<file path="src/rtl/median_3x3.sv">
// 3x3 median filter with frame position tracking.
// Three-stage pipeline: row sort, column reduction, final median.
// Pixels in the two-pixel border (col<2 or row<2) are output as 0.
module median_3x3 #(
  parameter int IMG_WIDTH  = 640,
  parameter int IMG_HEIGHT = 480
) (
  input  logic       clk,
  input  logic       rst_n,
  input  logic       iValid,
  input  logic [7:0] iData_11,
  input  logic [7:0] iData_12,
  input  logic [7:0] iData_13,
  input  logic [7:0] iData_21,
  input  logic [7:0] iData_22,
  input  logic [7:0] iData_23,
  input  logic [7:0] iData_31,
  input  logic [7:0] iData_32,
  input  logic [7:0] iData_33,
  output logic       oValid,
  output logic [7:0] oData,
  output logic       oFrameDone
);

  localparam int DATA_W = 8;
  localparam int CW     = $clog2(IMG_WIDTH);
  localparam int RW     = $clog2(IMG_HEIGHT);
  localparam logic [CW-1:0] COL_LAST = CW'(IMG_WIDTH - 1);
  localparam logic [RW-1:0] ROW_LAST = RW'(IMG_HEIGHT - 1);

  function automatic logic [DATA_W-1:0] max2(input logic [DATA_W-1:0] a, input logic [DATA_W-1:0] b);
    return (a > b) ? a : b;
  endfunction

  function automatic logic [DATA_W-1:0] min2(input logic [DATA_W-1:0] a, input logic [DATA_W-1:0] b);
    return (a < b) ? a : b;
  endfunction

  function automatic logic [DATA_W-1:0] max3(input logic [DATA_W-1:0] a, input logic [DATA_W-1:0] b,
                                             input logic [DATA_W-1:0] c);
    return max2(max2(a, b), c);
  endfunction

  function automatic logic [DATA_W-1:0] min3(input logic [DATA_W-1:0] a, input logic [DATA_W-1:0] b,
                                             input logic [DATA_W-1:0] c);
    return min2(min2(a, b), c);
  endfunction

  // Middle of three: the larger of min(a,b) and min(max(a,b),c).
  function automatic logic [DATA_W-1:0] mid3(input logic [DATA_W-1:0] a, input logic [DATA_W-1:0] b,
                                             input logic [DATA_W-1:0] c);
    return max2(min2(a, b), min2(max2(a, b), c));
  endfunction

  // Packed as {max, mid, min}.
  function automatic logic [3*DATA_W-1:0] sort3(input logic [DATA_W-1:0] a, input logic [DATA_W-1:0] b,
                                                input logic [DATA_W-1:0] c);
    return {max3(a, b, c), mid3(a, b, c), min3(a, b, c)};
  endfunction

  logic [CW-1:0] col;
  logic [RW-1:0] row;
  logic          border_in;
  logic          last_in;

  // Position flags use the counters before this pixel advances them.
  assign border_in = (col < CW'(2)) || (row < RW'(2));
  assign last_in   = (col == COL_LAST) && (row == ROW_LAST);

  // Raster position: advance on accepted pixels only, wrap at line and frame ends.
  always_ff @(posedge clk or negedge rst_n) begin
    if (!rst_n) begin
      col <= '0;
      row <= '0;
    end else if (iValid) begin
      if (col == COL_LAST) begin
        col <= '0;
        row <= (row == ROW_LAST) ? '0 : row + 1'b1;
      end else begin
        col <= col + 1'b1;
      end
    end
  end

  logic [DATA_W-1:0] max_p0 [3];
  logic [DATA_W-1:0] mid_p0 [3];
  logic [DATA_W-1:0] min_p0 [3];
  logic              vld_p0, border_p0, last_p0;

  // Stage 0: sort each window row into max/mid/min.
  always_ff @(posedge clk or negedge rst_n) begin
    if (!rst_n) begin
      for (int i = 0; i < 3; i++) begin
        max_p0[i] <= '0;
        mid_p0[i] <= '0;
        min_p0[i] <= '0;
      end
      vld_p0    <= 1'b0;
      border_p0 <= 1'b0;
      last_p0   <= 1'b0;
    end else begin
      {max_p0[0], mid_p0[0], min_p0[0]} <= sort3(iData_11, iData_12, iData_13);
      {max_p0[1], mid_p0[1], min_p0[1]} <= sort3(iData_21, iData_22, iData_23);
      {max_p0[2], mid_p0[2], min_p0[2]} <= sort3(iData_31, iData_32, iData_33);
      vld_p0    <= iValid;
      border_p0 <= border_in;
      last_p0   <= last_in;
    end
  end

  logic [DATA_W-1:0] lo_p1, md_p1, hi_p1;
  logic              vld_p1, border_p1, last_p1;

  // Stage 1: max of mins, mid of mids, min of maxes.
  always_ff @(posedge clk or negedge rst_n) begin
    if (!rst_n) begin
      lo_p1     <= '0;
      md_p1     <= '0;
      hi_p1     <= '0;
      vld_p1    <= 1'b0;
      border_p1 <= 1'b0;
      last_p1   <= 1'b0;
    end else begin
      lo_p1     <= max3(min_p0[0], min_p0[1], min_p0[2]);
      md_p1     <= mid3(mid_p0[0], mid_p0[1], mid_p0[2]);
      hi_p1     <= min3(max_p0[0], max_p0[1], max_p0[2]);
      vld_p1    <= vld_p0;
      border_p1 <= border_p0;
      last_p1   <= last_p0;
    end
  end

  // Stage 2: final median (or 0 on the border); data holds between valid pixels.
  always_ff @(posedge clk or negedge rst_n) begin
    if (!rst_n) begin
      oValid     <= 1'b0;
      oData      <= '0;
      oFrameDone <= 1'b0;
    end else begin
      oValid     <= vld_p1;
      oFrameDone <= vld_p1 & last_p1;
      if (vld_p1) begin
        oData <= border_p1 ? '0 : mid3(lo_p1, md_p1, hi_p1);
      end
    end
  end

endmodule

</file>
<file path="config.mk">
export PLATFORM = ihp-sg13g2
export DESIGN_NAME = median_3x3
export DESIGN_NICKNAME = d
export VERILOG_FILES = /design/src/rtl/median_3x3.sv
export SDC_FILE = /design/constraint.sdc
export NUM_CORES = 1
export LEC_CHECK = 0
export CORE_UTILIZATION = 45
export DETAILED_ROUTE_END_ITERATION = 7
export DONT_BUFFER_PORTS = 1
export GPL_TIMING_DRIVEN = 0
export SLEW_MARGIN = 30
export SYNTH_ARGS = -nofsm -noshare
export SYNTH_HDL_FRONTEND = slang
export SYNTH_SLANG_ARGS = --single-unit
</file>
<file path="constraint.sdc">
create_clock -name clk -period 4.8 [get_ports clk]
set_clock_uncertainty 0.1 [all_clocks]
set_input_delay 0.96 -clock clk [delete_from_list [all_inputs] [get_ports clk]]
set_output_delay 0.96 -clock clk [all_outputs]
set_load 0.05 [all_outputs]
</file>
==> impl_metrics.yaml, run 1 <==
run_status:
  status: "finished, violations left"
  violations: "max-fanout violations"
route:
  drtIter0Drc: 835
  drt-total-wl_um: 50000
  drtPass1Iterations: 5
  routedWlPerCell_um: 25.6
  drc_errors: 0
  via_count: 13000
  ant_nets: 0
  viasPerCell: 6.67
clock_network:
  clock-sinks: 131
  cts_tree: "built"
  htree_levels: 5
  cts_resized: 0
  postCtsSetupRepairBufs: 0
  clockBufferDepth: 3
  cts_root_buffer: "buf_8"
  clock_latency_ns: 0.37
  cts-hold-fix-buffers: 0
  cts_made_buffers: 49
  path_clk_slew_ns: 0.02
synthesis:
  synth_comb_area_leader: "simple AND/OR/NAND/NOR gates"
  synth_cell_type_count: 39
  synthTopCellsByArea: "dfrbpq_1 (27%), mux2_1 (7.2%), o21ai_1 (6.8%)"
  ys_warn_count: 1
  synth_top_area_share_pct: 27.0
  synth_top_area_cell: "dfrbpq_1"
  synth_compound_area_share_pct: 21.5
  seq_area_frac_synth_pct: 27.0
  syn_avg_cell_area_sq_um: 12.9
  synthMuxAreaShare_pct: 7.27
  synth-simple-area-share_pct: 26.9
  synth_common_cells: "o21ai_1 (178), nand2_1 (155), nor2_1 (141)"
  synth_xor_area_share_pct: 4.04
  synthCells: 1846
  ys.flop_type: "dfrbpq_1"
  syn-num-nets: 1921
  post-synth-top-count-cell: "o21ai_1"
  syn_area_sq_um: 23700
  synth_seq_cells: 131
floorplanning:
  die_w_um: 265
  die_h_um: 265
  pin_count: 85
  row_count: 60
  die-area_sq_um: 70100
  start_util_pct: 45.6
  core_sq_um: 52000
  taps: 0
final_layout:
  syn_to_final_growth_pct: 7.99
  nets: 2024
  post-route-util_pct: 49.3
  diodes: 0
  n_fill_cell: 3152
  post_layout_nonfiller_instances: 1950
  drive_above_1_share_pct: 9.90
sta:
  fin_tns_setup_ns: 0
  max_slew_margin_pct: 85.9
  fanout_violations: 1
  maxSlewViolCount: 0
  period_minus_slack_ns: 4.41
  hold_viol_final: 0
  finalCritPeriodShare_pct: 91.8
  setup_violations: 0
  setup_slack_ns: 0.392
  rsz0062_at_grt: "false"
  tightest_slew_ns: 0.353
  clock.fmax_ghz: 0.227
run:
  cap_violations: 0
worst_setup_path:
  crit_path_frequent_cell: "buf_8"
  start_kind: "primary input"
  critPathArrivalTime_ns: 4.53
  worst-setup-path-type: "primary input to flip-flop"
  slowest_stage: "a221oi_1"
  cp-end-kind: "flip-flop"
  required_ns: 4.92
  critPathMaxStageDelay_ns: 0.24
  worstPathMaxFanout: 8
grt:
  grt_pass1_wl_um: 79400
  grt_antenna_before_repair: 0
  grt_usage_pct: 9.33
  grt_pass1_vias: 12675
  grt_max_degree: 132
  grt-ovfl-total: 0
placed_design:
  gp_congestion: 0.505
  post-place-ws_ns: 0.0766
  io_buffer_count: 0
  dpl.cell_count: 1898
  dp_hpwl_um: 40400
power_and_ir_drop:
  peakVddDrop_v: 0.00364
  leakage_nw: 1790
  power.density_nw_per_um2: 238
worst_hold_path:
  hp-class: "flip-flop to flip-flop"
==> through the flow <==
stage | total power, mW | cell area (sq um) | hold slack [ns]
final | 6.11 | 25600 | 0.0904
after global routing | 6.48 | 25600 | 0.0890
after CTS | 6.09 | 25600 | 0.0879
after detailed placement | 4.70 | 24100 | 0.0848
after global placement | 4.59 | 23700 | 0.0859
after floorplan | 4.12 | 23700 | 0.0836
==> registers in the layout, indices dropped and copies added (netlist names), 8 cells and up <==
name,flops
col,10
hi_p1,8
lo_p1,8
max_p0,24
md_p1,8
mid_p0,24
min_p0,24
oData,8
row,9
==> cell usage in the layout (no fill, tap or decap), types with 16 or more instances in the layout <==
cell / netlist / layout
and3_1: 18 / 18
buf_16: 0 / 16
a21o_1: 58 / 58
nand4_1: 33 / 33
nor3_1: 31 / 31
dfrbpq_1: 131 / 131
xnor2_1: 44 / 44
a221oi_1: 71 / 71
nor4_1: 18 / 18
o21ai_1: 178 / 178
buf_1: 140 / 192
mux2_1: 94 / 94
nor2b_1: 26 / 26
nand3_1: 88 / 88
a21oi_1: 121 / 121
xor2_1: 22 / 22
nand2_1: 155 / 155
inv_1: 134 / 137
a22oi_1: 36 / 36
buf_2: 36 / 36
or2_1: 21 / 21
a21oi_2: 16 / 16
buf_4: 37 / 37
nand2b_1: 56 / 56
and2_1: 43 / 43
buf_8: 22 / 55
nor2_1: 141 / 141
==> per-layer routing <==
layer / vias up / routed length (um) / track usage [%]
Metal3: 381 / 22800 / 15.5
Metal1: 6637 / - / -
Metal2: 5969 / 25100 / 22.3
Metal4: 13 / 1980 / 0.0614
Metal5: - / 74 / 0
==> cells by family (layout without fill, tap and decap cells) <==
group | after synthesis | after routing
DFF | 131 | 131
buffers and inverters | 372 | 476
muxes | 95 | 95
xor gates and xnor gates | 66 | 66
and+or+nand+nor | 702 | 702
AOI/OAI and AO/OA | 480 | 480
==> worst paths after layout <==
path | slack (ns) | depth (start not counted) | start | to
setup / recovery | 0.39 | 29 | iData_12[7] | mid_p0[21]
hold / removal | 0.09 | 0 | vld_p0 | vld_p1
setup reg to reg | 1.03 | 25 | md_p1[4] | oData[1]
hold reg to reg | 0.09 | 0 | vld_p0 | vld_p1
max in group asynchronous | 3.84 | 0 | rst_n | mid_p0[22]
min in group asynchronous | 0.61 | 0 | rst_n | oData[3]
==> report_power, final <==
part	internal (mW)	total, mW	switching, mW
registers	1.79	1.89	0.102
clock network	0.987	1.38	0.390
logic	1.28	2.83	1.56
total	4.05	6.11	2.05
==> worst max-delay path: cells and delay by family <==
| family | cells | cell delay (ns) |
|---|---|---|
| AOI/OAI and AO/OA | 8 | 0.97 |
| muxes | 1 | 0.19 |
| buffers and inverters | 13 | 1.39 |
| and+or+nand+nor | 7 | 1.01 |
==> cell type report <==
| type | instances | area, sq um | share of cell area, % |
|---|---|---|---|
| Clock inverter | 3 | 16.3 | 0.0637 |
| Inverter | 137 | 751 | 2.93 |
| Clock buffer | 49 | 1500 | 5.87 |
| Sequential cell | 131 | 6420 | 25.0 |
| Multi-Input combinational cell | 1343 | 14200 | 55.3 |
| Buffer | 235 | 2400 | 9.35 |
| Timing Repair Buffer | 52 | 377 | 1.47 |
(Power assumes the default switching activity.)
==> run 2: changes to the inputs <==
Settings changed: PLACE_DENSITY set to 0.61, REMOVE_ABC_BUFFERS set to 1.
==> impl_metrics.yaml, run 2 (synthesis gave the netlist of run 1 again) <==
worst_setup_path:
  cp-end-kind: "flip-flop"
  slowest_stage: "nand4_1"
  rr_startpoint: "mid_p0[19]"
  worst-setup-path-type: "primary input to flip-flop"
  crit_chain: "or2_1, buf_1, a221oi_1, nand4_1, nand3_1, buf_1, nand2_2, a221oi_1, a221oi_1, nor3_2, o21ai_1, nand3_1, a21oi_1, nor4_2, mux2_1, o21ai_1, buf_1, mux2_1, nor3_2"
  critPathArrivalTime_ns: 4.66
  startpoint: "iData_11[7]"
  start_kind: "primary input"
  required_ns: 4.92
  critPathMaxStageDelay_ns: 0.39
  worstPathMaxFanout: 8
power_and_ir_drop:
  peakVddDrop_v: 0.00336
  leakage_nw: 1900
  power.density_nw_per_um2: 244
placed_design:
  dpl.cell_count: 1668
  gp_congestion: 0.505
  io_buffer_count: 0
  dp_hpwl_um: 38400
  placed_area_sq_um: 21800
sta:
  finalCritPeriodShare_pct: 94.7
  maxSlewViolCount: 0
  max_slew_margin_pct: 67.5
  setup_violations: 0
  tightest_slew_ns: 0.815
  timing.hold.ws_ns: 0.0886
  fanout_violations: 1
  clock.fmax_ghz: 0.220
  hold_viol_final: 0
  rsz0062_at_grt: "false"
  period_minus_slack_ns: 4.55
  fin_tns_setup_ns: 0
final_layout:
  drive_above_1_share_pct: 5.75
  diodes: 0
  n_fill_cell: 3230
  stdcell_area_sq_um: 23300
  syn_to_final_growth_pct: -1.86
  nets: 1796
  post_layout_nonfiller_instances: 1722
  top_regs: "max_p0: 24 flops, mid_p0: 24 flops, min_p0: 24 flops"
  final_common_cell: "o21ai_1"
  final_cell_mix: "o21ai_1 (178), nand2_1 (155), nor2_1 (141)"
run_status:
  status: "finished, violations left"
  violations: "max-fanout violations"
clock_network:
  clock_latency_ns: 0.37
  cts-hold-fix-buffers: 0
  htree_levels: 5
  clockBufferDepth: 3
  cts_root_buffer: "buf_8"
  cts_made_buffers: 49
  clock-sinks: 131
  cts_tree: "built"
  path_clk_slew_ns: 0.02
floorplanning:
  die_w_um: 265
  die-area_sq_um: 70100
  core_sq_um: 52000
  die_h_um: 265
  taps: 0
  row_count: 60
  pin_count: 85
  start_util_pct: 45.6
grt:
  grt-ovfl-total: 0
  grt_usage_pct: 8.93
  grt_max_degree: 132
  grt_pass1_wl_um: 76300
  grt_pass1_vias: 11859
  grt_antenna_before_repair: 0
route:
  viasPerCell: 7.06
  drt-metal2-wl_um: 24400
  via_count: 12154
  metal4WireLength_um: 1920
  routedWlPerCell_um: 27.9
  drtIter0Drc: 829
  drt-total-wl_um: 48000
  drc_errors: 0
  wl_metal3_um: 21700
  drtPass1Iterations: 7
  ant_nets: 0
worst_hold_path:
  hp-class: "flip-flop to flip-flop"
  holdCritStartpoint: "last_p0"
run:
  cap_violations: 0
-- run 2: repair_timing --
item                       in CTS  in global routing
setup buffers                   0                  2
resized for setup               0                  0
setup endpoints to repair       0                  4
-- run 2: path summary, 6_finish.rpt --
kind / to / slack [ns] / cells past startpoint
max in group asynchronous: md_p1[0] / 3.81 / 0
worst min-delay path: last_p1 / 0.09 / 0
worst max-delay path: mid_p0[16] / 0.25 / 19
worst min register to register: last_p1 / 0.09 / 0
min in group asynchronous: oData[3] / 0.61 / 0
worst max register to register: md_p1[2] / 0.59 / 21
-- run 2: power breakdown --
| part | internal [mW] | switching [mW] |
|---|---|---|
| sequential | 1.79 | 0.184 |
| clock | 0.987 | 0.392 |
| combinational | 0.945 | 1.38 |
| total | 3.72 | 1.96 |
-- run 2: layout make-up --
cell class                 count  area, sq um  share of cell area [%]
multi-input combinational   1343        14200                    60.8
sequential                   131         6420                    27.5
clock buffer                  49         1500                    6.46
inverter                     137          751                    3.22
timing repair buffer          59          435                    1.87
clock inverter                 3         16.3                  0.0701
-- run 2: through the flow --
stage | util [%] | power, mW | setup WS [ns]
floorplan | - | 3.71 | 0.637
global placement | 41.0 | 4.18 | -0.407
detailed placement | 41.8 | 4.27 | -0.224
CTS | 44.7 | 5.66 | 0.157
global route | 44.8 | 6.02 | 0.00727
finish | 44.8 | 5.69 | 0.253
-- run 2: worst max-delay path: cells and delay by family --
kind / cells / cell delay (ns)
and+or+nand+nor: 8 / 1.46
AOI/OAI and AO/OA: 6 / 1.26
muxes: 2 / 0.40
buffers and inverters: 3 / 0.57
-- run 2: layer usage --
metal | share of wire, % | up-vias | global-route usage, %
Metal5 | 0.013 | - | 0
Metal4 | 4.0 | 2 | 0.0614
Metal3 | 45 | 346 | 14.4
Metal2 | 51 | 5641 | 22.0
Metal1 | - | 6165 | -
==> run 3: changes to the inputs <==
Settings changed: CORE_MARGIN set to 18.
==> impl_metrics.yaml, run 3 (synthesis gave the netlist of run 1 again) <==
sta:
  clock.fmax_ghz: 0.220
  period_minus_slack_ns: 4.55
  maxSlewViolCount: 0
  finalCritPeriodShare_pct: 94.7
  timing.hold.ws_ns: 0.0895
  setup_slack_ns: 0.254
  setup_violations: 0
  fin_tns_setup_ns: 0
  hold_viol_final: 0
  max_slew_margin_pct: 70.6
  tightest_slew_ns: 0.737
  fanout_violations: 1
route:
  drtIter0Drc: 911
  viasPerCell: 7.07
  drc_errors: 0
  drt-total-wl_um: 48000
  drt-metal2-wl_um: 24000
  ant_nets: 0
  wl_metal3_um: 21800
  drtPass1Iterations: 5
  routedWlPerCell_um: 27.8
  metal4WireLength_um: 2090
  via_count: 12182
final_layout:
  final_common_cell: "o21ai_1"
  top_regs: "max_p0: 24 flops, mid_p0: 24 flops, min_p0: 24 flops"
  stdcell_area_sq_um: 23300
  final_cell_mix: "o21ai_1 (178), nand2_1 (155), nor2_1 (141)"
  post_layout_nonfiller_instances: 1724
  post-route-util_pct: 44.8
  diodes: 0
  n_fill_cell: 3212
  seqCellArea_sq_um: 6420
  drive_above_1_share_pct: 5.80
  nets: 1798
  multiInputGateArea_sq_um: 14200
  syn_to_final_growth_pct: -1.80
clock_network:
  clockBufferDepth: 3
  htree_levels: 5
  cts_root_buffer: "buf_8"
  cts_resized: 0
  clock_latency_ns: 0.37
  clock-sinks: 131
  cts_tree: "built"
  path_clk_slew_ns: 0.03
  cts-hold-fix-buffers: 0
  cts_made_buffers: 49
power_and_ir_drop:
  power.total_mw: 5.69
  power.density_nw_per_um2: 244
  leakage_nw: 1910
  peakVddDrop_v: 0.0107
grt:
  grt-ovfl-total: 0
  grt_max_degree: 132
  grt_usage_pct: 8.86
  grt_antenna_before_repair: 0
  grt_pass1_wl_um: 75900
  grt_pass1_vias: 11909
floorplanning:
  die_w_um: 266
  pin_count: 85
  die-area_sq_um: 70600
  start_util_pct: 45.6
  taps: 0
  core_sq_um: 52000
  die_h_um: 266
  row_count: 60
worst_setup_path:
  start_kind: "primary input"
  cp-end-kind: "flip-flop"
  critPathArrivalTime_ns: 4.67
  worstPathMaxFanout: 8
  required_ns: 4.92
  worst-setup-path-type: "primary input to flip-flop"
placed_design:
  dp_hpwl_um: 38100
  io_buffer_count: 0
  dpl.cell_count: 1668
  post-place-ws_ns: -0.387
  gp_congestion: 0.507
  placed_area_sq_um: 21800
run_status:
  violations: "max-fanout violations"
  status: "finished, violations left"
run:
  cap_violations: 0
worst_hold_path:
  hp-class: "flip-flop to flip-flop"
-- run 3: cell types whose count changed in the layout (fill, tap and decap cells not counted) --
cell	previous run	this run
buf_1	58	59
buf_2	0	1
-- run 3: power by group --
part           internal (mW)  switching [mW]
Sequential              1.79           0.184
Combinational          0.945            1.38
Clock                  0.988           0.405
-- run 3: final timing paths --
kind | startpoint | to | slack, ns | cells after the start
max in group asynchronous | rst_n | mid_p0[15] | 3.85 | 0
hold reg to reg | vld_p0 | vld_p1 | 0.09 | 0
hold / removal | vld_p0 | vld_p1 | 0.09 | 0
min in group asynchronous | rst_n | oData[5] | 0.61 | 0
setup reg to reg | mid_p0[15] | md_p1[3] | 0.65 | 21
setup / recovery | iData_11[7] | mid_p0[16] | 0.25 | 21
-- run 3: metal layers --
| layer | share of wire, % | GRT usage (%) |
|---|---|---|
| Metal5 | 0.0063 | 0 |
| Metal4 | 4.4 | 0.238 |
| Metal3 | 46 | 14.6 |
| Metal2 | 50 | 21.3 |
-- run 3: cell type report --
type / instances / area share [%]
Inverter: 137 / 3.22
Timing Repair Buffer: 61 / 1.94
Clock buffer: 49 / 6.45
Multi-Input combinational cell: 1343 / 60.8
Clock inverter: 3 / 0.0700
Sequential cell: 131 / 27.5
-- run 3: timing repair --
item | CTS | global route
setup endpoints to repair | 1 | 4
setup buffers | 2 | 2
hold endpoints to repair | 0 | 0
pin swaps | 0 | 1
-- run 3: critical path, cell delays in order --
cell	delay (ns)
or2_1	0.11
buf_1	0.16
a221oi_1	0.34
nand4_1	0.18
buf_2	0.14
nand3_1	0.05
buf_1	0.18
buf_1	0.21
nand4_1	0.15
a221oi_1	0.29
a221oi_1	0.19
nor3_2	0.26
o21ai_1	0.29
nand3_1	0.12
a21oi_1	0.10
nor4_2	0.17
mux2_1	0.19
o21ai_1	0.06
buf_1	0.22
mux2_1	0.21
nor3_2	0.11
